<file path="config.mk">
export PLATFORM = asap7
export DESIGN_NAME = mux_rr_stream_flat
export DESIGN_NICKNAME = d
export VERILOG_FILES = /design/src/rtl/mux_rr_stream_if.sv /design/src/rtl/mux_rr_stream.sv /design/src/flat_wrapper.sv
export SDC_FILE = /design/constraint.sdc
export NUM_CORES = 1
export LEC_CHECK = 0
export BUFFER_PORTS_ARGS = -buffer_cell BUFx2_ASAP7_75t_R
export CORE_UTILIZATION = 50
export CORNER = WC
export CTS_CLUSTER_SIZE = 30
export DETAILED_ROUTE_END_ITERATION = 16
export PLACE_DENSITY = 0.85
export SLEW_MARGIN = 25
export SYNTH_ARGS = -nofsm -noshare
export SYNTH_HDL_FRONTEND = slang
export SYNTH_SLANG_ARGS = --single-unit
</file>
<file path="constraint.sdc">
# times in ps, capacitances in fF
create_clock -name clk -period 590 [get_ports clk]
set_clock_uncertainty 20 [all_clocks]
set_input_delay 0 -clock clk [delete_from_list [all_inputs] [get_ports clk]]
set_output_delay 0 -clock clk [all_outputs]
set_load 2 [all_outputs]
</file>
<file path="src/rtl/mux_rr_stream_if.sv">
// =============================================================================
// mux_rr_stream_if : stream bundle for the N:1 registered round-robin mux
// Revision 1.0
// =============================================================================
`default_nettype none

interface mux_rr_stream_if #(
    parameter int WIDTH    = 8,
    parameter int CHANNELS = 4,
    parameter int SELW     = $clog2(CHANNELS)
);
    logic [CHANNELS*WIDTH-1:0] in_data;
    logic [CHANNELS-1:0]       in_valid;
    logic [CHANNELS-1:0]       in_ready;
    logic                      mode;
    logic [SELW-1:0]           sel;
    logic [WIDTH-1:0]          out_data;
    logic [SELW-1:0]           out_chan;
    logic                      out_valid;
    logic                      out_ready;

    // Mux side
    modport slave (
        input  in_data, in_valid, mode, sel, out_ready,
        output in_ready, out_data, out_chan, out_valid
    );

    // Driver/consumer side
    modport master (
        output in_data, in_valid, mode, sel, out_ready,
        input  in_ready, out_data, out_chan, out_valid
    );
endinterface

`default_nettype wire

</file>
<file path="src/rtl/mux_rr_stream.sv">
// =============================================================================
// mux_rr_stream : registered N:1 valid/ready mux, static select or round-robin
// Revision 1.0
// =============================================================================
`default_nettype none

module mux_rr_stream #(
    parameter int WIDTH    = 8,
    parameter int CHANNELS = 4,
    parameter int SELW     = $clog2(CHANNELS)
) (
    input  wire              clk,
    input  wire              rst_n,
    mux_rr_stream_if.slave   bus
);

    localparam logic [SELW:0]   C_CHAN_EXT = (SELW+1)'(CHANNELS);
    localparam logic [SELW-1:0] C_LAST     = SELW'(CHANNELS - 1);

    logic [WIDTH-1:0]    r_out_data;
    logic [SELW-1:0]     r_out_chan;
    logic                r_out_valid;
    logic [SELW-1:0]     r_ptr;

    logic                w_can_load;
    logic                w_grant_vld;
    logic [SELW-1:0]     w_grant;
    logic [SELW:0]       w_idx;
    logic                w_xfer_in;
    logic [CHANNELS-1:0] w_in_ready;

    assign w_can_load = !r_out_valid || bus.out_ready;

    always_comb begin
        w_grant_vld = 1'b0;
        w_grant     = '0;
        w_idx       = '0;
        if (!bus.mode) begin
            if (int'(bus.sel) < CHANNELS) begin
                if (bus.in_valid[bus.sel]) begin
                    w_grant_vld = 1'b1;
                    w_grant     = bus.sel;
                end
            end
        end else begin
            // Scan from ptr upward, wrapping modulo CHANNELS; first valid wins.
            for (int i = 0; i < CHANNELS; i++) begin
                w_idx = {1'b0, r_ptr} + (SELW+1)'(i);
                if (w_idx >= C_CHAN_EXT) begin
                    w_idx = w_idx - C_CHAN_EXT;
                end
                if (!w_grant_vld && bus.in_valid[w_idx[SELW-1:0]]) begin
                    w_grant_vld = 1'b1;
                    w_grant     = w_idx[SELW-1:0];
                end
            end
        end
    end

    assign w_xfer_in = rst_n && w_can_load && w_grant_vld;

    always_comb begin
        w_in_ready = '0;
        if (w_xfer_in) begin
            w_in_ready[w_grant] = 1'b1;
        end
    end

    always_ff @(posedge clk) begin
        if (!rst_n) begin
            r_out_data  <= '0;
            r_out_chan  <= '0;
            r_out_valid <= 1'b0;
            r_ptr       <= '0;
        end else begin
            if (w_xfer_in) begin
                r_out_data  <= bus.in_data[w_grant*WIDTH +: WIDTH];
                r_out_chan  <= w_grant;
                r_out_valid <= 1'b1;
                if (bus.mode) begin
                    r_ptr <= (w_grant == C_LAST) ? '0 : w_grant + 1'b1;
                end
            end else if (r_out_valid && bus.out_ready) begin
                r_out_valid <= 1'b0;
            end
        end
    end

    assign bus.in_ready  = w_in_ready;
    assign bus.out_data  = r_out_data;
    assign bus.out_chan  = r_out_chan;
    assign bus.out_valid = r_out_valid;

endmodule

`default_nettype wire
</file>
<file path="src/flat_wrapper.sv">
// flat-port wrapper written by rule: the top's interface ports become plain ports
module mux_rr_stream_flat 
#(
    parameter int WIDTH    = 8,
    parameter int CHANNELS = 4,
    parameter int SELW     = $clog2(CHANNELS)
)
  (clk, rst_n, bus_in_data, bus_in_valid, bus_mode, bus_sel, bus_out_ready, bus_in_ready, bus_out_data, bus_out_chan, bus_out_valid);
  mux_rr_stream_if #(.WIDTH(WIDTH), .CHANNELS(CHANNELS), .SELW(SELW)) bus_i ();
  input  wire clk;
  input  wire rst_n;
  input wire logic [$bits(bus_i.in_data)-1:0] bus_in_data;
  input wire logic [$bits(bus_i.in_valid)-1:0] bus_in_valid;
  input wire logic [$bits(bus_i.mode)-1:0] bus_mode;
  input wire logic [$bits(bus_i.sel)-1:0] bus_sel;
  input wire logic [$bits(bus_i.out_ready)-1:0] bus_out_ready;
  output wire logic [$bits(bus_i.in_ready)-1:0] bus_in_ready;
  output wire logic [$bits(bus_i.out_data)-1:0] bus_out_data;
  output wire logic [$bits(bus_i.out_chan)-1:0] bus_out_chan;
  output wire logic [$bits(bus_i.out_valid)-1:0] bus_out_valid;
  assign bus_i.in_data = bus_in_data;
  assign bus_i.in_valid = bus_in_valid;
  assign bus_i.mode = bus_mode;
  assign bus_i.sel = bus_sel;
  assign bus_i.out_ready = bus_out_ready;
  assign bus_in_ready = bus_i.in_ready;
  assign bus_out_data = bus_i.out_data;
  assign bus_out_chan = bus_i.out_chan;
  assign bus_out_valid = bus_i.out_valid;
  mux_rr_stream #(.WIDTH(WIDTH), .CHANNELS(CHANNELS), .SELW(SELW)) u_core (.clk(clk), .rst_n(rst_n), .bus(bus_i));
endmodule
</file>
# Word level (Yosys, flattened, before mapping)
# Index checks and enable logic that the tools add are counted.
# op_classes
n_addsub,8
n_mul,0
n_div,0
n_lt_le_gt_ge,11
n_eq_ne,1
shift,1
muxes,39
n_bitwise,0
reduce_logical,14
# ops
cell,count
32-bit by 6-bit indexed part select with 8-bit output,1
2-bit two-way mux,15
2-bit by 3-bit less-than comparator with 1-bit output (second input constant),6
1-bit two-way mux,17
1-bit binary-select mux with 2-bit select,5
3-bit >= comparator (second input constant),3
2-bit by 1-bit subtractor with 2-bit output (second input constant),4
1-bit logical AND,7
2-bit by 2-bit adder with 3-bit output (second input constant),2
1-bit zero test,4
4-bit two-way mux,1
2-bit by 1-bit adder with 3-bit output (second input constant),1
2-bit by 3-bit >= comparator with 1-bit output (second input constant),1
2-bit by 1-bit adder with 2-bit output (second input constant),1
1-bit demux with 2-bit select,1
2-bit == test (second input constant),1
2-bit by 1-bit >= comparator with 1-bit output (second input constant),1
2-bit AND reduction,1
2-bit nonzero test,1
1-bit logical OR,1
# totals
reg_bits,13
latch_bits,0
ram_bits,0
mem_bits_ro,0
in_bits,42
wordCells,78
mem_count,0

# Depth between registers and ports, before layout
# Gate-level depths: netlist of run 1.
# depth
ltp_word,24
mapped_depth,8
ltp_nobuf,6

# Least setup slack after synthesis of run 1
# No wires, ideal clock.
# synth_timing
path_type,reg-to-reg
from,reg u_core.r_ptr[0]
to,reg u_core.r_ptr[1]
t_arrival_ps,416.5
slack_ps,145.0
stages_incl_launch_ff,8
path_buffers,1
period_less_slack_ps,445.0
cell_sequence,DFFHQNx1 > NOR2x1 > AO21x1 > AO221x2 > NAND2x1 > XNOR2x2 > OA211x2 > BUFx2
# synth_via
elab_chain_len,21
word_cells_on_any_way,51
classes_between,8 x add/sub; 4 x order compare; 1 x eq/ne; 30 x mux; 8 x reduce/logical
# synth_rtl
element,line_no,text
start: declaration,mux_rr_stream.sv:23,logic [SELW-1:0] r_ptr;
start signal: assignment,mux_rr_stream.sv:81,r_ptr <= (w_grant == C_LAST) ? '0 : w_grant + 1'b1;
2-bit by 3-bit >= comparator with 1-bit output or 2-bit by 1-bit subtractor with 2-bit output (tied branches),"mux_rr_stream.sv:49, mux_rr_stream.sv:50",
2-bit two-way mux,mux_rr_stream.sv:49,if (w_idx >= C_CHAN_EXT) begin
2-bit two-way mux,mux_rr_stream.sv:38,if (!bus.mode) begin
1-bit binary-select mux with 2-bit select,mux_rr_stream.sv:52,if (!w_grant_vld && bus.in_valid[w_idx[SELW-1:0]]) begin
1-bit two-way mux (not written as such),mux_rr_stream.sv:52,
1-bit two-way mux,mux_rr_stream.sv:52,
1-bit two-way mux,mux_rr_stream.sv:38,
1-bit zero test,mux_rr_stream.sv:52,
[... 5 more ...],--,
1-bit two-way mux,mux_rr_stream.sv:52,
1-bit two-way mux,mux_rr_stream.sv:38,
1-bit zero test,mux_rr_stream.sv:52,
1-bit logical AND,mux_rr_stream.sv:52,
2-bit two-way mux or 1-bit two-way mux (tied branches),mux_rr_stream.sv:52,
2-bit two-way mux or 1-bit two-way mux (tied branches),mux_rr_stream.sv:38,
"2-bit by 1-bit adder with 2-bit output, or another cell as far along",mux_rr_stream.sv:81,
2-bit two-way mux or 2-bit AND reduction (tied branches),--,
# Parallel ways exist; a longest one is shown, timed or not. The select of a mux whose other input is x is not followed.
# A chain may end at the register's enable or synchronous reset.

# Final worst setup path of run 1
# layout_timing
from,reg u_core.r_ptr[0]
to,reg u_core.r_out_data[7] (netlist: u_core.bus.out_data[7])
# layout_via
elab_chain_len,20
word_cells_on_any_way,48
classes_between,7 x add/sub; 4 x order compare; 1 x shift; 29 x mux; 7 x reduce/logical
# layout_rtl
element,line_no,text
2-bit by 3-bit >= comparator with 1-bit output or 2-bit by 1-bit subtractor with 2-bit output (tied branches),"mux_rr_stream.sv:49, mux_rr_stream.sv:50",
2-bit two-way mux,mux_rr_stream.sv:49,
2-bit two-way mux,mux_rr_stream.sv:38,
1-bit binary-select mux with 2-bit select,mux_rr_stream.sv:52,
1-bit two-way mux (not written as such),mux_rr_stream.sv:52,
1-bit two-way mux,mux_rr_stream.sv:52,
1-bit two-way mux,mux_rr_stream.sv:38,
1-bit zero test,mux_rr_stream.sv:52,
[... 4 more ...],--,
1-bit logical AND,mux_rr_stream.sv:52,
1-bit two-way mux,mux_rr_stream.sv:52,
1-bit two-way mux,mux_rr_stream.sv:38,
1-bit zero test,mux_rr_stream.sv:52,
1-bit logical AND,mux_rr_stream.sv:52,
2-bit two-way mux or 1-bit two-way mux (tied branches),mux_rr_stream.sv:52,
2-bit two-way mux or 1-bit two-way mux (tied branches),mux_rr_stream.sv:38,
32-bit by 6-bit indexed part select with 8-bit output or 1-bit logical AND (tied branches),"mux_rr_stream.sv:77, mux_rr_stream.sv:60",
end signal: assignment,mux_rr_stream.sv:77,r_out_data <= bus.in_data[w_grant*WIDTH +: WIDTH];
end: declaration,mux_rr_stream.sv:20,logic [WIDTH-1:0] r_out_data;
# Parallel ways exist; a longest one is shown, timed or not. The select of a mux whose other input is x is not followed.

==> metrics, run 1 <==
Fmax=about 1800 MHz; total power draw=0.0000723 W; Setup CP Type=reg -> reg; Final Hold Viols=0; largest net degree at the start of global routing=17; Final nets=261; number of global-route vias before repair=1703; IR drop worst, VDD=0.00289 V; final setup margin=about 25 ps; area delta synth->final=34.3%; H-tree levels=1; fin crit period=between 500 and 600 ps; wire length on M2=about 150 um; Cell Area, Placed=around 22 um2; chip height=7.94 um; clk root buf=BUFx2; wire per inst=1.65 um; asr flop ratio synth=0; fin. max-slew vios=0; Worst slew margin=0.447; fin area=about 24 um2; post-synth top area share=0.215; status=complete, no violations; Num Clock Sinks=13; leakage=295 nW; sequential element share of the synthesized area=0.215; Synth Area per Inst=about 0.12 um2; DRC=0; cell taking the most area after synthesis=DFFHQNx1; final WL=roughly 430 um; clock-pin slew on the worst setup and hold paths=43 ps; vias per cell=6.56; total core area=between 30 and 40 um2; Worst Setup End Kind=flop; Die Footprint=around 63 um2; DR WL M4=between 40 and 50 um; HP Start=bus_in_data[16]; period utilization=0.958; I/O pin cnt=57; IO Port Bufs=56; worst r2r dst=u_core.bus.out_data[7]$_SDFFE_PN0P_; CP Launch Type=flop; clock latency on the worst-skew pair=between 60 and 70 ps; RSZ-0062 raised after global routing=no; # fillers=197; Num CTS Buffers=3; PostCTS Resize Cnt=0; Slew @ Worst Pin=177 ps; Initial Util=0.529; Site Rows=21; DRT iter0 DRCs=26; Synth Warn #=1; Worst Path Required=~600 ps; max cap viols=0; R2R Setup Slk=roughly 25 ps; Synth area leaders=DFFHQNx1 (21%), OA21x2 (9.8%), AND2x2 (7.4%); overall die width=roughly 8 um; share of cells above drive strength 1=0.624; Synth Flop Type=DFFHQNx1; #FFs+latches synth=13; commonest cells after routing, fill and taps aside=BUFx2 (75), INVx1 (19), OA21x2 (17); worst slack, placed=between 70 and 80 ps; crit-path max FO=16; GP Congestion=around 0.5; r2r startpoint=u_core.r_ptr[0]$_SDFFE_PN0P_; total track usage=0.0872; Hold Crit Endpoint=u_core.bus.out_data[0]$_SDFFE_PN0P_; setup TNS=0 ps; drt pass-1 iters=2; clock buffer depth=2; dpl hpwl=between 300 and 400 um; first-pass GRT wire length=between 600 and 700 um; most common cell after layout, fill and taps aside=BUFx2; endpoints failing setup=0; synthesized cell area=around 18 um2; Detail Route Antenna Nets=0; Distinct cells, synth=33; Power Density=about 3100 mW/mm2; WHS Path Cells=4; post-synthesis cell count=approximately 150; global route total overflow=0; diode count=0; Mapped Nets=about 190; worst path arrival time=around 590 ps; M3 WL=between 200 and 250 um; detailed-route via count=around 1.7k; CTS tree=done; r2r worst-path depth=8; Hold Crit Class=in -> reg
## Yosys cell counts, types with 2 or more instances
| library cell | instances |
|---|---|
| DFFHQNx1 | 13 |
| OR4x1 | 2 |
| AND5x1 | 2 |
| OA31x2 | 5 |
| AND3x1 | 15 |
| OA21x2 | 17 |
| AO221x1 | 2 |
| OA211x2 | 10 |
| AO21x2 | 2 |
| BUFx6f | 2 |
| BUFx2 | 6 |
| AO21x1 | 9 |
| INVx1 | 19 |
| OAI21x1 | 3 |
| AO33x2 | 2 |
| NAND2x1 | 7 |
| AND2x2 | 15 |
| NOR2x1 | 5 |
## timing repair
item                                   CTS  global route
endpoints found under the hold margin   12             0
setup buffers                            0             0
setup endpoints to repair                0             0
hold buffers                            16             0
## critical path, cell delays in order, from the launching register on
cell and delay [ps]:
DFFHQNx1 118, NOR2x1 33, AO21x1 42, AO221x2 88
NAND2x1 95, AOI211x1 57, BUFx2 44, OAI22x1 18
BUFx2 34
## final cells by class
class                           count  area [um2]  share of cell area
Timing Repair Buffer               72        5.25               0.222
Inverter                           20       0.904              0.0382
Sequential cell                    13        3.79               0.160
Clock buffer                        4       0.423              0.0178
Tap cell                           42        1.22              0.0517
Multi-Input combinational cell    109        12.1               0.511
## state kept, by name (all words and copies together) (netlist names)
signal	cells
u_core.bus.out_chan	2
u_core.r_ptr	2
u_core.bus.out_data	8
u_core.bus.out_valid	1
## where the power goes
part	switching (W)	internal (W)	total (W)
Combinational	0.0000141	0.0000167	0.0000311
Clock	0.00000722	0.00000961	0.0000168
Sequential	0.000000923	0.0000234	0.0000244
## layer usage
metal,global-route usage,part of all wire,vias up
M1,-,-,683
M2,0.171,0.35,870
M3,0.186,0.48,120
M4,0.0289,0.095,33
M5,0.0371,0.065,0
M6,0,0,0
M7,0,0,-
## logic make-up (layout without fill, tap and decap cells)
kind of cell | count (synthesis) | after routing | share of synthesized area
buffers and inverters | 29 | 96 | 0.0992
xor gates and xnor gates | 1 | 1 | 0.00909
DFF | 13 | 13 | 0.215
and+or+nand+nor | 49 | 49 | 0.250
AOI/OAI and AO/OA | 59 | 59 | 0.427
## worst max path at each step
stage,slack (ps),endpoint,start,cells after the start
after floorplan,145,u_core.r_ptr[1]$_SDFFE_PN0P_,u_core.r_ptr[0]$_SDFFE_PN0P_,7
after global placement,82,u_core.r_ptr[1]$_SDFFE_PN0P_,u_core.r_ptr[0]$_SDFFE_PN0P_,6
after detailed placement,72,u_core.r_ptr[1]$_SDFFE_PN0P_,u_core.r_ptr[0]$_SDFFE_PN0P_,6
after CTS,31,u_core.bus.out_data[7]$_SDFFE_PN0P_,u_core.r_ptr[0]$_SDFFE_PN0P_,8
after global routing,5,u_core.bus.out_data[7]$_SDFFE_PN0P_,u_core.r_ptr[0]$_SDFFE_PN0P_,8
final,25,u_core.bus.out_data[7]$_SDFFE_PN0P_,u_core.r_ptr[0]$_SDFFE_PN0P_,8
## through the flow
stage,util,cells,hold slack (ps)
finish,0.710,260,3.65
floorplan,-,151,-1.60
CTS,0.710,260,2.87
global placement,0.662,240,29.5
detailed placement,0.662,240,29.7
global route,0.710,260,0.412
No activity file was read; power rests on OpenSTA's default activity.
==> inputs of run 2 (changes only) <==
Settings changed: GPL_TIMING_DRIVEN from default to 0, HOLD_SLACK_MARGIN from default to 10.0.
==> run 2 against run 1 <==
Via count increased by 4.6%. Sequential share of layout area decreased by 0.96 points. Hold slack improved by 7.5 ps. Final cell count increased by 7.7%. Critical path depth increased by 1. Final area increased by 6.4%. First-iteration DRC count increased by 42%. Utilization increased by 4.5 points. Clock power decreased by 28%. Power decreased by 2.7%. Combinational power increased by 8.7%. Sequential cell count unchanged. Critical path type unchanged. Highest routed layer unchanged.
==> metrics, run 2 (synthesis results as in run 1) <==
H-tree levels=1; RSZ-0062 raised after global routing=no; diode count=0; wire per inst=1.59 um; crit-path max FO=10; Slew @ Worst Pin=approximately 160 ps; Die Footprint=about 63 um2; Psw=~0.000022 W; total track usage=0.0907; endpoints failing setup=0; detailed-route via count=about 1.8k; hold slack final=between 10 and 15 ps; most common cell after layout, fill and taps aside=BUFx2; Clk network pwr share=0.172; Final nets=about 280; total core area=33.4 um2; combinational power share=0.481; period utilization=0.887; status=complete, no violations; max cap viols=0; final WL=around 450 um; number of global-route vias before repair=1800; vias per cell=6.37; CTS tree=done; r2r startpoint=u_core.r_ptr[1]$_SDFFE_PN0P_; clock-pin slew on the worst setup and hold paths=just under 40 ps; first-pass GRT wire length=around 730 um; CP Cell Sequence=AND2x2 -> OA31x2 -> AO221x2 -> NAND2x1 -> BUFx6f -> AO21x1 -> BUFx2 -> OA222x2 -> BUFx2; worst r2r dst=u_core.bus.out_data[4]$_SDFFE_PN0P_; Flop pwr share=0.347; Detail Route Antenna Nets=0; Switching Share=0.319; critical path's largest stage delay=107 ps; Hold Crit Class=in -> reg; area delta synth->final=42.9%; Site Rows=21; drt pass-1 iters=3; largest net degree at the start of global routing=11; Num Clock Sinks=13; Setup CP Type=reg -> reg; CP Launch Type=flop; Worst Path Required=slightly above 600 ps; internal power=approximately 0.000048 W; overall die width=roughly 7.9 um; clk root buf=BUFx2; CP dominant cell by count=BUFx2; Worst Setup End Kind=flop; I/O pin cnt=between 50 and 60; commonest cells after routing, fill and taps aside=BUFx2 (93), INVx1 (19), OA21x2 (17); Final Hold Viols=0; R2R Setup Slk=about 67 ps; IR drop worst, VDD=0.00231 V; WHS Path Cells=3; worst path arrival time=547 ps; PostCTS Resize Cnt=0; share of cells above drive strength 1=0.655; chip height=~7.9 um; clock latency on the worst-skew pair=62 ps; fin crit period=approximately 520 ps; Num CTS Buffers=3; dpl hpwl=roughly 340 um; r2r worst-path depth=9; Worst slew margin=0.495; global route total overflow=0; Hold Crit Endpoint=u_core.bus.out_data[6]$_SDFFE_PN0P_; Initial Util=0.529; clock buffer depth=2; DRC=0; crit path max-delay cell type=DFFHQNx1; fin. max-slew vios=0; leakage=roughly 330 nW; IO Port Bufs=between 50 and 60; HP Start=rst_n; DRT iter0 DRCs=37; Power Density=~2800 mW/mm2; setup TNS=0 ps; max reg flops=8; Fmax=about 1900 MHz; GP Congestion=approximately 0.48
[run 2: worst max path at each step]
stage | start | endpoint | slack [ps]
floorplan | u_core.r_ptr[0]$_SDFFE_PN0P_ | u_core.r_ptr[1]$_SDFFE_PN0P_ | 145
global placement | u_core.r_ptr[0]$_SDFFE_PN0P_ | u_core.r_ptr[1]$_SDFFE_PN0P_ | 125
detailed placement | u_core.r_ptr[1]$_SDFFE_PN0P_ | u_core.r_ptr[1]$_SDFFE_PN0P_ | 122
CTS | u_core.r_ptr[1]$_SDFFE_PN0P_ | u_core.bus.out_data[4]$_SDFFE_PN0P_ | 69
global route | u_core.r_ptr[0]$_SDFFE_PN0P_ | u_core.bus.out_data[4]$_SDFFE_PN0P_ | 51
finish | u_core.r_ptr[1]$_SDFFE_PN0P_ | u_core.bus.out_data[4]$_SDFFE_PN0P_ | 67
[run 2: cell type report]
type                            count  area, um2
Tap cell                           42       1.22
Inverter                           20      0.904
Sequential cell                    13       3.79
Timing Repair Buffer               83       6.05
Clock buffer                        4      0.292
Multi-Input combinational cell    109       12.1
Buffer                              9      0.846
Fill cell                         189       8.16
[run 2: critical path: cells and delay by family, from the launching register on]
| kind | cells | cell delay [ps] |
|---|---|---|
| compound gates | 4 | 184 |
| buf+inv | 3 | 97 |
| flops | 1 | 107 |
| simple gates | 2 | 95 |
[run 2: per-layer routing]
metal / global-route usage / vias up / wire (um)
M2: 0.182 / 904 / 153
M3: 0.191 / 122 / 215
M4: 0.0317 / 35 / 49
M6: 0 / 0 / 0
M5: 0.0350 / 0 / 27
M1: - / 723 / -
M7: 0 / - / 0
[run 2: power groups by stage]
stage | sequential (W) | combinational [W] | clock, W
2_1_floorplan | 0.0000251 | 0.0000218 | 0
3_3_place_gp | 0.0000252 | 0.0000301 | 0
3_5_place_dp | 0.0000252 | 0.0000305 | 0
4_1_cts | 0.0000244 | 0.0000335 | 0.0000121
5_1_grt | 0.0000245 | 0.0000353 | 0.0000129
6_report | 0.0000244 | 0.0000338 | 0.0000121
[run 2: per-stage QoR]
| stage | setup slack (ps) | util | cell area [um2] | cells | total power, W |
|---|---|---|---|---|---|
| 2_1_floorplan | 145 | - | 17.6 | 151 | 0.0000469 |
| 3_3_place_gp | 125 | 0.688 | 22.9 | 249 | 0.0000553 |
| 3_5_place_dp | 122 | 0.688 | 22.9 | 249 | 0.0000557 |
| 4_1_cts | 69.2 | 0.751 | 25.1 | 278 | 0.0000700 |
| 5_1_grt | 50.9 | 0.755 | 25.2 | 280 | 0.0000727 |
| 6_report | 66.7 | 0.755 | 25.2 | 280 | 0.0000704 |
[run 2: repair_timing]
item	4_1_cts	5_1_grt
setup buffers	0	0
hold buffers	25	2
hold endpoints to repair	9	2
==> inputs of run 3 (changes only) <==
Settings changed: CORE_UTILIZATION 50 to 53, PLACE_DENSITY 0.85 to 0.89.
Clock period 590 ps to 617 ps, I/O delays scaled along.
==> run 3 against run 2 <==
Sequential cell count is the same. Worst setup slack gained 28 ps. Final area grew 0.58%. Sequential share of layout area shrank 0.086 points. Global-route usage grew 1.4 points. Non-clock buffer count grew 2. Die area shrank 4.3%. Power shrank 3.0%. Largest cell class unchanged. Highest routed layer unchanged.
==> metrics, run 3 (synthesis results as in run 1) <==
status=complete, no violations; max reg flops=8; PostCTS Resize Cnt=0; Site Rows=21; wire per inst=approximately 1.8 um; dpl hpwl=roughly 350 um; r2r worst-path depth=9; number of global-route vias before repair=approximately 1.8k; IR drop worst, VDD=0.00244 V; fin. max-slew vios=0; GP Congestion=between 0.4 and 0.5; Fmax=between 1500 and 2000 MHz; max cap viols=0; # fillers=approximately 170; IO Port Bufs=56; Cell Area, Placed=22.9 um2; crit path max-delay cell type=DFFHQNx1; DRC=0; Num Clock Sinks=13; RSZ-0062 raised after global routing=no; Num CTS Buffers=3; total core area=between 30 and 40 um2; Final Hold Viols=0; M3 usage=0.225; Most Crowded Layer GR=M3; critical path's largest stage delay=between 100 and 150 ps; largest net degree at the start of global routing=11; M4 Use GR=0.0252; Worst Path Required=about 640 ps; global route total overflow=0; drt pass-1 iters=4; fin crit period=about 520 ps; Worst Setup End Kind=flop; R2R Setup Slk=approximately 95 ps; CP top delay family=compound AO/OA/AOI/OAI gates; share of cells above drive strength 1=0.658; Worst slew margin=0.495; Core Util, Final=0.781; Switching Share=0.325; Clk network pwr share=0.174; period utilization=0.846; Hold Crit Class=in -> reg; leakage=330 nW; Flop pwr share=0.343; combinational power share=0.484; chip height=about 7.8 um; overall die width=a little under 8 um; hold slack final=12.3 ps; I/O pin cnt=between 50 and 60; crit-path max FO=10; Power Density=around 2700 mW/mm2; area delta synth->final=43.7%; Slew @ Worst Pin=between 150 and 200 ps; Detail Route Antenna Nets=0; worst r2r dst=u_core.bus.out_data[4]$_SDFFE_PN0P_; final WL=496 um; Die Footprint=between 60 and 70 um2; worst path arrival time=about 550 ps; HP Start=bus_in_data[12]; endpoints failing setup=0; first-pass GRT wire length=~800 um; Setup CP Type=reg -> reg; clk root buf=BUFx2; r2r startpoint=u_core.r_ptr[0]$_SDFFE_PN0P_; Initial Util=0.544; setup TNS=0 ps; vias per cell=6.55; CP Buf/Inv Count=3; detailed-route via count=roughly 1.8k; CP Launch Type=flop; clock buffer depth=2; commonest cells after routing, fill and taps aside=BUFx2 (95), INVx1 (19), OA21x2 (17); CTS tree=done; WHS Path Cells=4; clock-pin slew on the worst setup and hold paths=between 40 and 50 ps; fin area=25.4 um2; internal power=0.0000457 W; Hold Crit Endpoint=u_core.bus.out_data[4]$_SDFFE_PN0P_; CP Cell Sequence=NOR2x1 -> AO21x1 -> AO221x2 -> NAND2x1 -> BUFx6f -> AO21x1 -> BUFx2 -> OA222x2 -> BUFx2; diode count=0; Psw=about 0.000022 W; H-tree levels=1; total track usage=0.105; Final nets=283; most common cell after layout, fill and taps aside=BUFx2; clock latency on the worst-skew pair=63 ps; DRT iter0 DRCs=57; GR Util M2=0.216
## run 3: how the worst max path moves through the flow
stage / from / to / depth (start not counted)
after floorplan: u_core.r_ptr[0]$_SDFFE_PN0P_ / u_core.r_ptr[1]$_SDFFE_PN0P_ / 7
after CTS: u_core.r_ptr[0]$_SDFFE_PN0P_ / u_core.bus.out_data[4]$_SDFFE_PN0P_ / 9
final: u_core.r_ptr[0]$_SDFFE_PN0P_ / u_core.bus.out_data[4]$_SDFFE_PN0P_ / 9
after global routing: u_core.r_ptr[0]$_SDFFE_PN0P_ / u_core.bus.out_data[4]$_SDFFE_PN0P_ / 9
after detailed placement: u_core.r_ptr[1]$_SDFFE_PN0P_ / u_core.bus.out_data[0]$_SDFFE_PN0P_ / 7
after global placement: u_core.r_ptr[1]$_SDFFE_PN0P_ / u_core.bus.out_data[0]$_SDFFE_PN0P_ / 7
## run 3: through the flow
step	power [W]	setup slack [ps]	instances
3_3_place_gp	0.0000528	151	249
6_report	0.0000682	95.2	282
5_1_grt	0.0000703	79.6	282
4_1_cts	0.0000676	99.8	281
2_1_floorplan	0.0000449	172	151
3_5_place_dp	0.0000534	147	249
## run 3: power groups by stage
stage / Combinational [W] / Sequential (W) / Clock [W]
after floorplan: 0.0000208 / 0.0000240 / 0
after global placement: 0.0000287 / 0.0000241 / 0
after detailed placement: 0.0000293 / 0.0000241 / 0
after CTS: 0.0000324 / 0.0000234 / 0.0000118
after global routing: 0.0000343 / 0.0000234 / 0.0000125
final: 0.0000330 / 0.0000234 / 0.0000118
## run 3: cell type report
cell class,count,area (um2),area share
multi-input combinational,109,12.1,0.477
timing repair buffer,85,6.20,0.244
buffer,9,0.846,0.0334
inverter,20,0.904,0.0357
clock buffer,4,0.292,0.0115
sequential,13,3.79,0.150
tap,42,1.22,0.0483
## run 3: worst min-delay path, cell delays in order
cell	delay, ps
BUFx2	23
AO21x1	30
OA222x2	41
BUFx2	28
## run 3: routing by layer
| metal | share of wire | routed length (um) | vias up |
|---|---|---|---|
| M2 | 0.32 | 160 | 923 |
| M7 | 0 | 0 | - |
| M4 | 0.11 | 56 | 39 |
| M5 | 0.063 | 31 | 0 |
| M6 | 0 | 0 | 0 |
| M1 | - | - | 727 |
| M3 | 0.50 | 247 | 157 |
## run 3: timing repair
item	4_1_cts	5_1_grt
hold endpoints to repair	9	1
setup buffers	0	0
hold buffers	28	1
endpoints found under the setup margin	0	0
